File: src/rtl/sync_dp_ram.sv
// sync_dp_ram: simple dual-port RAM (one write, one read port, one clock) with registered
// reads, optional output stage, and a post-reset engine that zeroes every word first.
module sync_dp_ram #(
  parameter int DATA_WIDTH = 8,
  parameter int ADDR_WIDTH = 4,
  parameter bit RD_MODE    = 1'b0,
  parameter bit OUT_REG    = 1'b0
) (
  input  logic                  clock,
  input  logic                  reset,
  input  logic                  wr_en,
  input  logic [ADDR_WIDTH-1:0] wr_addr,
  input  logic [DATA_WIDTH-1:0] wr_data,
  input  logic                  rd_en,
  input  logic [ADDR_WIDTH-1:0] rd_addr,
  output logic [DATA_WIDTH-1:0] rd_data,
  output logic                  rd_valid,
  output logic                  busy
);
  // state | meaning
  // CLEAR | zeroing mem[clr_ptr] once per cycle; requests ignored; busy=1
  // READY | normal read/write traffic; terminal until next reset; busy=0

  localparam int DEPTH = 2 ** ADDR_WIDTH;
  localparam logic [ADDR_WIDTH-1:0] LAST_ADDR = '1;

  typedef enum logic {CLEAR = 1'b0, READY = 1'b1} state_t;

  state_t                  state, state_nxt;
  logic [ADDR_WIDTH-1:0]   clr_ptr;
  logic                    clr_we;
  logic                    wr_acc;
  logic                    rd_acc;
  logic                    collide;
  logic [DATA_WIDTH-1:0]   mem [DEPTH];
  logic [DATA_WIDTH-1:0]   s1_data;
  logic                    s1_valid;

  always_ff @(posedge clock or posedge reset) begin
    if (reset) begin
      state   <= CLEAR;
      clr_ptr <= '0;
    end else begin
      state <= state_nxt;
      if (clr_we) clr_ptr <= clr_ptr + 1'b1;
    end
  end

  always_comb begin
    state_nxt = state;
    case (state)
      CLEAR:   if (clr_ptr == LAST_ADDR) state_nxt = READY;
      READY:   state_nxt = READY;
      default: state_nxt = CLEAR;
    endcase
  end

  always_comb begin
    busy    = (state == CLEAR);
    clr_we  = (state == CLEAR);
    wr_acc  = (state == READY) && wr_en;
    rd_acc  = (state == READY) && rd_en;
    collide = wr_acc && (wr_addr == rd_addr);
  end

  // Storage has no reset; the clear engine owns it until READY.
  always_ff @(posedge clock) begin
    if (clr_we)      mem[clr_ptr] <= '0;
    else if (wr_acc) mem[wr_addr] <= wr_data;
  end

  always_ff @(posedge clock or posedge reset) begin
    if (reset) begin
      s1_valid <= 1'b0;
      s1_data  <= '0;
    end else begin
      s1_valid <= rd_acc;
      if (rd_acc) s1_data <= (RD_MODE && collide) ? wr_data : mem[rd_addr];
    end
  end

  generate
    if (OUT_REG) begin : g_out_reg
      always_ff @(posedge clock or posedge reset) begin
        if (reset) begin
          rd_valid <= 1'b0;
          rd_data  <= '0;
        end else begin
          rd_valid <= s1_valid;
          if (s1_valid) rd_data <= s1_data;
        end
      end
    end else begin : g_no_out_reg
      assign rd_valid = s1_valid;
      assign rd_data  = s1_data;
    end
  endgenerate

endmodule

File: config.mk
export PLATFORM = asap7
export DESIGN_NAME = sync_dp_ram
export DESIGN_NICKNAME = d
export VERILOG_FILES = /design/src/rtl/sync_dp_ram.sv
export SDC_FILE = /design/constraint.sdc
export NUM_CORES = 1
export LEC_CHECK = 0
export ABC_AREA = 1
export CORE_MARGIN = 3
export CORE_UTILIZATION = 60
export CORNER = TC
export CTS_CLUSTER_DIAMETER = 25
export DETAILED_ROUTE_END_ITERATION = 10
export DONT_BUFFER_PORTS = 1
export PLACE_DENSITY = 0.75
export SLEW_MARGIN = 30
export SYNTH_ARGS = -nofsm -noshare
export SYNTH_HDL_FRONTEND = slang
export SYNTH_SLANG_ARGS = --single-unit
File: constraint.sdc
# times in ps, capacitances in fF
create_clock -name clock -period 710 [get_ports clock]
set_input_delay 0 -clock clock [delete_from_list [all_inputs] [get_ports clock]]
set_output_delay 0 -clock clock [all_outputs]
set_load 2 [all_outputs]
Word-level counts from Yosys, hierarchy flattened

Memories as Yosys holds them, arrays and structs flattened. A register that Yosys moved wholly into a read port is not among the register bits.
Index checks and enable logic that the tools add are counted.

Register bits after elaboration: 6
Memory bits (writable): 128
Bits of input ports: 20
Output and inout port bits: 10
Word-level logic and storage cells: 19
Memories: 1

Add/sub/neg operators: 1
Equal/unequal tests: 1
Multiplexer cells: 9
Bitwise operators: 1
Reduce and logical (&&, ||, !) cells: 3

Memories:

| memory | words | bits a word | read ports | clocked after Yosys merged registers in | write ports | RTL line | RTL |
|---|---|---|---|---|---|---|---|
| mem    | 16    | 8           | 1          | 1                                       | 1           | 35       | `logic [DATA_WIDTH-1:0] mem [DEPTH];` |

Operators with widths:

| operator                                                       | count |
|---|---|
| 8-bit two-way mux                                              | 1 |
| 8-bit OR reduction                                             | 1 |
| 1-bit two-way mux                                              | 6 |
| 4-bit by 1-bit adder with 4-bit output (second input constant) | 1 |
| 4-bit == test (second input constant)                          | 1 |
| 4-bit two-way mux                                              | 1 |
| 1-bit logical AND                                              | 2 |
| 1-bit case mux with 2 select lines                             | 1 |
| 1-bit NOT                                                      | 1 |

Logic depth before layout (Yosys ltp)

Gate-level depths: netlist of the first run.

Word-level depth: 6
Depth in mapped cells: 11

Worst setup path after synthesis of the first run

No wires, ideal clock.

Path kind: register to register
From: register state
To: memory mem[12][3]
Arrival: 297.3 ps
Required time: 689.4 ps
Slack: 392.1 ps
Cell stages (with the launch flop): 11
Path buffers: 2
Period minus slack after synthesis: 317.9 ps
Path through: DFFASRHQNx1 BUFx6f INVx2 NAND2x2 NAND2x1 OAI21x1 NAND2x2 INVx4 BUFx6f AO21x1 NAND2x1

Word-level cells in the longest chain between the ends: 6
Elaborated cells on any way between the ends: 9

Ends and longest elaborated chain:

| item                                                      | RTL line | RTL |
|---|---|---|
| from (decl)                                               | 29       | `state_t state, state_nxt;` |
| from (signal assigned)                                    | 44       | `state <= state_nxt;` |
| 1-bit logical AND                                         | 61       | `wr_acc = (state == READY) && wr_en;` |
| 1-bit two-way mux                                         | 69       | `else if (wr_acc) mem[wr_addr] <= wr_data;` |
| 1-bit two-way mux                                         | 68       | `if (clr_we) mem[clr_ptr] <= '0;` |
| 1-bit two-way mux (implied by the code)                   | 69       |  |
| 8-bit OR reduction (no line)                              | n/a      |  |
| 8-bit two-way mux (no line), or another cell as far along | n/a      |  |
| to (decl)                                                 | 35       |  |

Parallel ways exist; a longest one is shown, timed or not.

Worst setup path in the final report of the first run

From: register state
To: memory mem[15][4]

Same word-level chain as after synthesis.

==> results of run 1 <==
[power breakdown]
| part | switching, W | internal (W) |
|---|---|---|
| Clock | 0.0000960 | 0.000156 |
| Combinational | 0.0000854 | 0.0000392 |
| Sequential | 0.00000982 | 0.000271 |
[final timing paths]
kind	endpoint	cells after the start	startpoint	slack, ps
min in group asynchronous	clr_ptr[0]	7	reset	12
worst min register to register	mem[9][3]	3	mem[9][3]	61
worst max-delay path	mem[15][4]	8	state	220
worst min-delay path	rd_data[5]	5	rd_addr[0]	2
worst max register to register	mem[15][4]	8	state	220
max in group asynchronous	rd_data[7]	7	reset	670
[synthesized netlist by cell type]
cell / number / area [µm²]
TIEHIx1: 1 / 0.0437
OR4x1: 1 / 0.102
AOI21x1: 67 / 7.81
XOR2x2: 2 / 0.321
NOR2x1: 29 / 2.54
NOR2x2: 5 / 0.729
INVx3: 1 / 0.0729
NAND2x2: 8 / 1.17
XNOR2x2: 1 / 0.160
NAND3x1: 65 / 10.4
DFFHQNx1: 128 / 37.3
OAI21x1: 197 / 23.0
OR2x2: 7 / 0.612
INVx1: 135 / 5.90
BUFx3: 14 / 1.22
INVx4: 1 / 0.0875
AOI211x1: 16 / 2.80
BUFx2: 49 / 3.57
INVx2: 9 / 0.525
NAND2x1: 144 / 12.6
AO21x1: 45 / 3.94
OA21x2: 7 / 0.714
DFFASRHQNx1: 14 / 5.31
BUFx4: 1 / 0.102
BUFx6f: 5 / 0.729
BUFx4f: 1 / 0.117
AND3x1: 8 / 0.700
AND2x2: 1 / 0.0875
[worst max-delay path: cells and delay by family (launching register included)]
kind	cells	cell delay, ps
buf+inv	2	122
compound gates	2	52
flops	1	100
simple gates	4	191
[flip-flops by register name (all words and copies together), names as in the netlist]
name / cells
clr_ptr: 4
mem: 128
state: 1
rd_valid: 1
rd_data: 8
[through the flow]
step           setup slack (ps)  utilization
5_1_grt                     200        0.652
6_report                    220        0.652
3_3_place_gp                238        0.606
2_1_floorplan               392            -
4_1_cts                     224        0.652
3_5_place_dp                231        0.606
[cell families after synthesis]
family / Yosys count
AO/OA/AOI/OAI: 332
XOR/XNOR: 3
buffers and inverters: 216
flip-flops: 142
other: 1
AND/OR/NAND/NOR: 268
[final cells by class]
class                      instances  area (µm²)  share of cell area
clock buffer                      28        5.37              0.0411
clock inverter                     4       0.365             0.00279
inverter                         146        6.60              0.0506
multi-input combinational        603        67.7               0.519
sequential                       142        42.6               0.327
tap                              104        3.03              0.0232
tie                               14       0.612             0.00469
timing repair buffer              54        4.21              0.0323
[layer usage]
layer  global-route usage  vias to the layer above  wire [µm]
M1                      -                     3121          -
M2                  0.168                     4402        922
M3                  0.150                      353       1260
M4                 0.0225                       46        245
M5                 0.0177                        0         63
M6                      0                        0          0
M7                      0                        -          0
[timing repair]
action,CTS,global route
hold buffers,46,0
hold endpoints to repair,109,0
endpoints found under the setup margin,0,0
==> metrics.md, run 1 <==
| Metric | Value |
|---|---|
| Die Height | `20.3 µm` |
| Count of routing violations after the opening detailed-route iteration | `140` |
| Placed Instances | `around 1000` |
| Vias after detailed routing | `roughly 8000` |
| Number of H-tree branching levels | `4` |
| Most used cell, CP | `NAND2x2` |
| Final hold vios | `0` |
| Synthesized-area fraction occupied by and/or/nand/nor cells | `0.236` |
| Worst hold margin | `around 2.2 ps` |
| Global-route wire length before repair | `3860 µm` |
| CTS tree | `done` |
| Most common cell after layout, fill and taps aside | `OAI21x1` |
| Register area share after synthesis | `0.347` |
| Adder and majority cell fraction of the synthesized area | `0` |
| Synthesized instance count | `962` |
| Number of iterations in the first detailed-routing pass | `3` |
| Total I/O pin count | `30` |
| Count of fill cells added during filler insertion | `around 1100` |
| Synthesized-area fraction occupied by ao, oa, aoi and oai cells | `0.312` |
| Stage delay of the slowest cell on the critical path | `100 ps` |
| Per-cell routed wire length | `2.27 µm` |
| Port bufs | `0` |
| Worst Skew | `5.30 ps` |
| Count of final setup violators | `0` |
| Synthesized cell area | `123 µm²` |
| Total power consumption of the routed design | `0.000657 W` |
| Total clock sinks | `between 100 and 150` |
| Worst-margin pin slew | `210 ps` |
| Result of the run | `completed` |
| Detailed Place HPWL | `1600 µm` |
| Pin count of the biggest net entering global routing | `54` |
| Class of the worst hold path | `primary input to register` |
| Unrepaired setup endpoints after global routing | `false` |
| Initial cell density of the core | `0.613` |
| Vias per Instance | `roughly 7.2` |
| Combinational family with the most area after synthesis | `compound AO/OA/AOI/OAI gates` |
| Seq cells post-synth | `142` |
| Post-CTS setup buffer count | `0` |
| Standard cell area after detailed placement | `121 µm²` |
| Netlist cell types | `28` |
| Count of maximum capacitance violations | `0` |
| Die ar. | `approximately 400 µm²` |
| Nets | `roughly 1000` |
| Xor and xnor area share after synthesis | `0.00392` |
| Placer Congestion | `0.565` |
| Cell row count | `52` |
| Fin area | `131 µm²` |
| Wirelength, routed | `2490 µm` |
| Worst setup path class | `register to register` |
| Final Cycle Share | `0.690` |
| Total power density per cell area | `5040 nW/µm²` |
| Worst-Skew Late Latency | `between 80 and 90 ps` |
| Area Growth Syn to Fin | `6.37%` |
| Tot GR Track Use | `0.0743` |
| Tightest slew margin relative to the limit | `0.344` |
| Crit-path max FO | `26` |
| Peak ir drop on the vdd network | `approximately 1.9 mV` |
| CP required | `784 ps` |
| Fraction of layout instances using a drive strength above 1 | `0.130` |
| Sequence of cells on the critical path | `INVx2 -> NAND2x2 -> NAND2x1 -> OAI21x1 -> NAND2x2 -> INVx4 -> NAND2x2 -> OAI21x1` |
| Vias in the first global route | `7043` |
| Die extent in x | `between 20 and 25 µm` |
| Drt drc | `0` |
| Sort of element at the start of the critical path | `register` |
| Largest buffer count on any clock path | `2` |
| Core outline area | `200 µm²` |
| Avg Synthesized Cell Area | `roughly 0.13 µm²` |
| TritonCTS Buffers | `17` |
| Commonest cells after routing, fill and taps aside | `OAI21x1 (197), NAND2x1 (144), INVx1 (134), DFFHQNx1 (128), AOI21x1 (67)` |
| Crit path time final | `between 400 and 500 ps` |
| Antenna-violating nets left | `0` |
| Setup total negative slack | `0 ps` |
| Post-Layout Cell Count | `approximately 1100` |
| CTS root buffer | `BUFx4` |
| Antenna fix cells | `0` |
| Cell with the biggest individual delay on the critical path | `DFFASRHQNx1` |
| CP Capture Type | `register` |
| Leftover overflow at the end of global routing | `0` |
| Highest attainable clock frequency | `2.04 GHz` |
| Pleak | `102 nW` |
| Pins over their slew limit | `0` |
| Arrival @ worst endpoint | `564 ps` |
| Number of warnings issued by yosys | `1` |
| Clock transition at the registers of the reported paths | `between 15 and 20 ps` |
Power figures use the tool's default switching activity.
==> run 2: changes to the inputs <==
--- a/config.mk
+++ b/config.mk
@@ -7,12 +7,12 @@
 export LEC_CHECK = 0
 export ABC_AREA = 1
 export CORE_MARGIN = 3
-export CORE_UTILIZATION = 60
+export CORE_UTILIZATION = 58
 export CORNER = TC
 export CTS_CLUSTER_DIAMETER = 25
 export DETAILED_ROUTE_END_ITERATION = 10
 export DONT_BUFFER_PORTS = 1
-export PLACE_DENSITY = 0.75
+export PLACE_DENSITY = 0.76
 export SLEW_MARGIN = 30
 export SYNTH_ARGS = -nofsm -noshare
 export SYNTH_HDL_FRONTEND = slang
==> constraint.sdc (replaced) <==
# times in ps, capacitances in fF
create_clock -name clock -period 400 [get_ports clock]
set_input_delay 0 -clock clock [delete_from_list [all_inputs] [get_ports clock]]
set_output_delay 0 -clock clock [all_outputs]
set_load 2 [all_outputs]
==> metrics.md, run 2 (synthesis results as in run 1) <==
| Metric | Value |
|---|---|
| Clock transition at the registers of the reported paths | `17 ps (was 15 ps)` |
| Die Height | `20.5 µm (was 20.3 µm)` |
| Highest attainable clock frequency | `2.82 GHz (was 2.04 GHz)` |
| Number of cells traversed by the worst register-to-register path | `8 (unchanged)` |
| Pins over their slew limit | `0 (unchanged)` |
| Wirelength, routed | `2590 µm (was 2490 µm)` |
| Part of the power in the clock network | `0.382 (was 0.384)` |
| Setup total negative slack | `0 ps (unchanged)` |
| Total power density per cell area | `8780 nW/µm² (was 5040 nW/µm²)` |
| Result of the run | `completed (unchanged)` |
| Tightest slew margin relative to the limit | `0.317 (was 0.344)` |
| Pin count of the biggest net entering global routing | `55 (was 54)` |
| Antenna fix cells | `0 (unchanged)` |
| Number of flip-flops under the largest register name | `128 (unchanged)` |
| Switching power share of the total | `0.301 (was 0.291)` |
| Die extent in x | `20.5 µm (was 20.3 µm)` |
| Placed Instances | `1037 (was 1017)` |
| Cell row count | `52 (unchanged)` |
| Total I/O pin count | `30 (unchanged)` |
| Vias after detailed routing | `8272 (was 7922)` |
| Fraction of layout instances using a drive strength above 1 | `0.163 (was 0.130)` |
| Placer Congestion | `0.566 (was 0.565)` |
| TritonCTS Buffers | `17 (unchanged)` |
| Crit-path max FO | `24 (was 26)` |
| Detailed Place HPWL | `1690 µm (was 1600 µm)` |
| Drt drc | `0 (unchanged)` |
| Worst Skew | `4.84 ps (was 5.30 ps)` |
| Vias in the first global route | `7229 (was 7043)` |
| Most used cell, CP | `OAI21x1 (was NAND2x2)` |
| Count of fill cells added during filler insertion | `1023 (was 1093)` |
| Largest buffer count on any clock path | `2 (unchanged)` |
| Initial cell density of the core | `0.604 (was 0.613)` |
| Fraction of power consumed by sequential logic | `0.422 (was 0.427)` |
| Leftover overflow at the end of global routing | `0 (unchanged)` |
| Area Growth Syn to Fin | `9.62% (was 6.37%)` |
| Final worst-path setup slack | `44.9 ps (was 220 ps)` |
| Worst-margin pin slew | `219 ps (was 210 ps)` |
| Stage delay of the slowest cell on the critical path | `81 ps (was 100 ps)` |
| Tot GR Track Use | `0.0735 (was 0.0743)` |
| Worst setup path class | `register to register (unchanged)` |
| Peak ir drop on the vdd network | `3.46 mV (was 1.88 mV)` |
| Global-route wire length before repair | `3970 µm (was 3860 µm)` |
| Total clock sinks | `142 (unchanged)` |
| Post-place setup slack | `63.8 ps (was 231 ps)` |
| Internal power | `0.000825 W (was 0.000466 W)` |
| Part of the power in combinational logic | `0.197 (was 0.190)` |
| Cell with the biggest individual delay on the critical path | `DFFASRHQNx1 (unchanged)` |
| Vias per Instance | `7.29 (was 7.23)` |
| Number of H-tree branching levels | `4 (unchanged)` |
| Fraction of M2 tracks used by global routing | `0.165 (was 0.168)` |
| Count of routing violations after the opening detailed-route iteration | `159 (was 140)` |
| Largest regs | `mem: 128 flops, rd_data: 8 flops, clr_ptr: 4 flops (unchanged)` |
| Most common cell after layout, fill and taps aside | `OAI21x1 (unchanged)` |
| CP Capture Type | `register (unchanged)` |
| CTS tree | `done (unchanged)` |
| Count of maximum capacitance violations | `0 (unchanged)` |
| Unrepaired setup endpoints after global routing | `false (unchanged)` |
| Worst-Skew Late Latency | `85 ps (was 84 ps)` |
| Die ar. | `422 µm² (was 412 µm²)` |
| Port bufs | `0 (unchanged)` |
| Final Cycle Share | `0.888 (was 0.690)` |
| CTS root buffer | `BUFx4 (unchanged)` |
| Nets | `1037 (was 998)` |
| Antenna-violating nets left | `0 (unchanged)` |
| Final hold vios | `0 (unchanged)` |
| CP required | `471 ps (was 784 ps)` |
| Worst hold stages | `7 (was 5)` |
| Switching pwr | `0.000355 W (was 0.000191 W)` |
| Layer with the highest usage | `M2 (unchanged)` |
| Arrival @ worst endpoint | `426 ps (was 564 ps)` |
| Crit path time final | `355 ps (was 490 ps)` |
| Commonest cells after routing, fill and taps aside | `OAI21x1 (197), NAND2x1 (144), INVx1 (134), DFFHQNx1 (128), AOI21x1 (67) (unchanged)` |
| Register with the highest flop count | `mem (unchanged)` |
| M4 layer usage reported by global route | `0.0171 (was 0.0225)` |
| Routing usage on M3 | `0.151 (was 0.150)` |
| Sort of element at the start of the critical path | `register (unchanged)` |
| Pleak | `108 nW (was 102 nW)` |
| Number of iterations in the first detailed-routing pass | `4 (was 3)` |
| Count of final setup violators | `0 (unchanged)` |
| Class of the worst hold path | `primary input to register (unchanged)` |
| Core outline area | `203 µm² (was 200 µm²)` |
| Per-cell routed wire length | `2.29 µm (was 2.27 µm)` |
| Post-Layout Cell Count | `1134 (was 1095)` |
| Sequence of cells on the critical path | `INVx2 -> NAND2x2 -> OAI21x1 -> NOR2x2 -> INVx3 -> OAI21x1 -> NAND2x1 -> BUFx2 (was INVx2 -> NAND2x2 -> NAND2x1 -> OAI21x1 -> NAND2x2 -> INVx4 -> NAND2x2 -> OAI21x1)` |
==> run 2: worst max-delay path, delay by kind of cell (launching register included) <==
kind / cells / cell delay (ps)
flip-flops: 1 / 81
buffers and inverters: 3 / 103
AND/OR/NAND/NOR: 3 / 84
AO/OA/AOI/OAI: 2 / 63
==> run 2: area by class of cell <==
| cell class | count | area [µm²] | area share |
|---|---|---|---|
| inverters | 146 | 6.60 | 0.0491 |
| repair buffers | 93 | 8.19 | 0.0609 |
| flip-flops and latches | 142 | 42.6 | 0.317 |
| clock inverters | 10 | 0.875 | 0.00650 |
| tie cells | 14 | 0.612 | 0.00455 |
| clock buffers | 22 | 4.87 | 0.0362 |
| well taps | 104 | 3.03 | 0.0225 |
| multi-input cells | 603 | 67.7 | 0.503 |
==> run 2: final timing paths <==
| check | slack (ps) | to | start |
|---|---|---|---|
| max | 45 | mem[1][1] | state |
| max in group asynchronous | 359 | clr_ptr[2] | reset |
| min in group asynchronous | 11 | rd_data[7] | reset |
| min | 5 | rd_data[3] | rd_addr[1] |
| max reg2reg | 45 | mem[1][1] | state |
| min reg2reg | 61 | mem[9][4] | mem[9][4] |
==> run 2: stage by stage <==
stage / area, µm² / hold slack (ps) / power [W] / util
2_1_floorplan: 123 / 7.61 / 0.000707 / -
3_3_place_gp: 124 / 4.46 / 0.000716 / 0.608
3_5_place_dp: 124 / 4.58 / 0.000718 / 0.608
4_1_cts: 134 / 1.53 / 0.00118 / 0.659
5_1_grt: 135 / 1.74 / 0.00121 / 0.662
6_report: 135 / 4.89 / 0.00118 / 0.662
==> run 2: what timing repair did <==
item	CTS	global route
endpoints found under the hold margin	131	5
setup buffers	0	0
hold buffers	62	1
==> run 2: routing by layer <==
metal | vias to the layer above | wire (µm)
M4 | 53 | 237
M1 | 3199 | -
M5 | 0 | 84
M3 | 421 | 1310
M2 | 4599 | 964
M6 | 0 | 0
M7 | - | 0
==> run 2: power groups by stage <==
stage          logic (W)  clock network [W]  registers [W]
2_1_floorplan   0.000198                  0       0.000509
3_3_place_gp    0.000205                  0       0.000511
3_5_place_dp    0.000207                  0       0.000511
4_1_cts         0.000231           0.000451       0.000498
5_1_grt         0.000244           0.000465       0.000499
6_report        0.000232           0.000451       0.000498
==> run 3: changes to the inputs <==
--- a/config.mk
+++ b/config.mk
@@ -6,13 +6,17 @@
 export NUM_CORES = 1
 export LEC_CHECK = 0
 export ABC_AREA = 1
+export CELL_PAD_IN_SITES_DETAIL_PLACEMENT = 0
+export CELL_PAD_IN_SITES_GLOBAL_PLACEMENT = 1
+export CORE_ASPECT_RATIO = 0.75
 export CORE_MARGIN = 3
-export CORE_UTILIZATION = 58
+export CORE_UTILIZATION = 46
 export CORNER = TC
 export CTS_CLUSTER_DIAMETER = 25
+export CTS_CLUSTER_SIZE = 20
 export DETAILED_ROUTE_END_ITERATION = 10
 export DONT_BUFFER_PORTS = 1
-export PLACE_DENSITY = 0.76
+export PLACE_DENSITY = 0.75
 export SLEW_MARGIN = 30
 export SYNTH_ARGS = -nofsm -noshare
 export SYNTH_HDL_FRONTEND = slang
==> metrics.md, run 3 (synthesis results as in run 1) <==
| Metric | Value |
|---|---|
| Largest buffer count on any clock path | `2 (unchanged)` |
| Highest attainable clock frequency | `2.78 GHz (was 2.82 GHz)` |
| Count of routing violations after the opening detailed-route iteration | `79 (was 159)` |
| CP Capture Type | `register (unchanged)` |
| Commonest cells after routing, fill and taps aside | `OAI21x1 (197), NAND2x1 (144), INVx1 (134), DFFHQNx1 (128), AOI21x1 (67) (unchanged)` |
| Per-cell routed wire length | `2.39 µm (was 2.29 µm)` |
| Most common cell after layout, fill and taps aside | `OAI21x1 (unchanged)` |
| Total power density per cell area | `8540 nW/µm² (was 8780 nW/µm²)` |
| Fraction of layout instances using a drive strength above 1 | `0.166 (was 0.163)` |
| Drt drc | `0 (unchanged)` |
| Launching instance or port of the critical path | `state (unchanged)` |
| M3 Wirelength | `1260 µm (was 1310 µm)` |
| Area Growth Syn to Fin | `9.20% (was 9.62%)` |
| Port bufs | `0 (unchanged)` |
| Vias in the first global route | `7156 (was 7229)` |
| CP required | `466 ps (was 471 ps)` |
| CP endpoint | `mem[11][1] (was mem[1][1])` |
| Total power consumption of the routed design | `0.00114 W (was 0.00118 W)` |
| Worst Skew | `5.44 ps (was 4.84 ps)` |
| Startpoint of the lowest-slack register-to-register path | `state (unchanged)` |
| Vias after detailed routing | `8233 (was 8272)` |
| Total I/O pin count | `30 (unchanged)` |
| Pleak | `107 nW (was 108 nW)` |
| Register with the highest flop count | `mem (unchanged)` |
| Crit path time final | `359 ps (was 355 ps)` |
| Class of the worst hold path | `primary input to register (unchanged)` |
| Peak ir drop on the vdd network | `3.05 mV (was 3.46 mV)` |
| Count of maximum capacitance violations | `0 (unchanged)` |
| Worst setup path class | `register to register (unchanged)` |
| Pin count of the biggest net entering global routing | `46 (was 55)` |
| Wirelength, routed | `2720 µm (was 2590 µm)` |
| Number of iterations in the first detailed-routing pass | `2 (was 4)` |
| Unrepaired setup endpoints after global routing | `false (unchanged)` |
| Total clock sinks | `142 (unchanged)` |
| Tot GR Track Use | `0.0657 (was 0.0735)` |
| Number of cells traversed by the worst register-to-register path | `10 (was 8)` |
| M4 Routed Length | `252 µm (was 237 µm)` |
| Layout Utilization | `0.518 (was 0.662)` |
| Standard cell area after detailed placement | `123 µm² (was 124 µm²)` |
| Die extent in x | `24.9 µm (was 20.5 µm)` |
| Worst-margin pin slew | `214 ps (was 219 ps)` |
| Critical R2R Capture | `mem[11][1] (was mem[1][1])` |
| Sort of element at the start of the critical path | `register (unchanged)` |
| Leftover overflow at the end of global routing | `0 (unchanged)` |
| Arrival @ worst endpoint | `426 ps (about the same)` |
| Crit-path max FO | `19 (was 24)` |
| Number of H-tree branching levels | `4 (unchanged)` |
| Placer Congestion | `0.565 (was 0.566)` |
| Stage delay of the slowest cell on the critical path | `63 ps (was 81 ps)` |
| CTS root buffer | `BUFx4 (unchanged)` |
| Pins over their slew limit | `0 (unchanged)` |
| Detailed Place HPWL | `1770 µm (was 1690 µm)` |
| Count of final setup violators | `0 (unchanged)` |
| Initial cell density of the core | `0.474 (was 0.604)` |
| Result of the run | `completed (unchanged)` |
| Clock transition at the registers of the reported paths | `17 ps (about the same)` |
| Setup total negative slack | `0 ps (unchanged)` |
| Routed length on M2 | `1140 µm (was 964 µm)` |
| CTS tree | `done (unchanged)` |
| Worst-Skew Late Latency | `85 ps (about the same)` |
| Core outline area | `259 µm² (was 203 µm²)` |
| Die Height | `20.1 µm (was 20.5 µm)` |
| Cell with the biggest individual delay on the critical path | `DFFASRHQNx1 (unchanged)` |
| Vias per Instance | `7.25 (was 7.29)` |
| TritonCTS Buffers | `17 (unchanged)` |
| Global-route wire length before repair | `4130 µm (was 3970 µm)` |
| Tightest slew margin relative to the limit | `0.331 (was 0.317)` |
| Fin area | `134 µm² (was 135 µm²)` |
| Worst hold margin | `6.59 ps (was 4.89 ps)` |
| Final Cycle Share | `0.899 (was 0.888)` |
| Nets | `1040 (was 1037)` |
| Number of flip-flops under the largest register name | `128 (unchanged)` |
| Cell row count | `51 (was 52)` |
| Sequence of cells on the critical path | `BUFx3 -> NOR2x2 -> NAND2x1 -> BUFx2 -> OAI21x1 -> BUFx2 -> NAND2x1 -> BUFx6f -> OAI21x1 -> OAI21x1 (was INVx2 -> NAND2x2 -> OAI21x1 -> NOR2x2 -> INVx3 -> OAI21x1 -> NAND2x1 -> BUFx2)` |
| Die ar. | `501 µm² (was 422 µm²)` |
| Count of fill cells added during filler insertion | `1335 (was 1023)` |
| Worst hold stages | `7 (unchanged)` |
| Antenna-violating nets left | `0 (unchanged)` |
| Most used cell, CP | `OAI21x1 (unchanged)` |
| Antenna fix cells | `0 (unchanged)` |
| Slack of the worst reg-to-reg path | `41 ps (was 45 ps)` |
| Largest regs | `mem: 128 flops, rd_data: 8 flops, clr_ptr: 4 flops (unchanged)` |
| Final hold vios | `0 (unchanged)` |
run 3: cell count changes in the layout (fill, tap and decap cells not counted), sizes merged:
cell	previous run	this run
BUF	115	118
run 3: final cells by class:
| type | count | area [µm²] | share of cell area |
|---|---|---|---|
| Tap cell | 102 | 2.97 | 0.0222 |
| Timing Repair Buffer | 96 | 8.27 | 0.0617 |
| Sequential cell | 142 | 42.6 | 0.318 |
| Clock buffer | 22 | 4.30 | 0.0321 |
| Inverter | 146 | 6.60 | 0.0493 |
| Tie cell | 14 | 0.612 | 0.00457 |
| Clock inverter | 10 | 0.904 | 0.00675 |
| Multi-Input combinational cell | 603 | 67.7 | 0.505 |
run 3: through the flow:
step           cells  worst slack (ps)
6_report        1135              40.6
4_1_cts         1133              44.5
3_5_place_dp    1035              52.0
2_1_floorplan    975              82.1
3_3_place_gp    1035              55.2
5_1_grt         1135              28.3
run 3: power breakdown:
part           switching [W]  leakage (nW)  total [W]  internal, W
Sequential         0.0000175          30.9   0.000497     0.000480
Combinational       0.000154          68.6   0.000231    0.0000766
Clock               0.000182          7.47   0.000416     0.000234
run 3: worst max-delay path, delay by kind of cell (launching register included):
family / cells / cell delay, ps
flops: 1 / 63
buf+inv: 4 / 129
compound gates: 3 / 60
simple gates: 3 / 73
run 3: worst min-delay path by stage:
stage | start | end | slack, ps
5_1_grt | wr_en | mem[2][5] | 5
2_1_floorplan | reset | clr_ptr[0] | 8
3_3_place_gp | rd_addr[3] | rd_data[3] | 5
4_1_cts | rd_addr[0] | rd_data[0] | 0.8
6_report | rd_addr[0] | rd_data[6] | 7
3_5_place_dp | rd_addr[3] | rd_data[4] | 6
run 3: per-layer routing:
layer / global-route usage / share of wire
M4: 0.0233 / 0.093
M2: 0.159 / 0.42
M3: 0.123 / 0.47
M5: 0.0141 / 0.022
M7: 0 / 0
M6: 0 / 0
run 3: timing repair:
action | CTS | global route
hold buffers | 66 | 0
setup buffers | 0 | 0
gates resized for setup | 0 | 0
hold endpoints to repair | 108 | 0
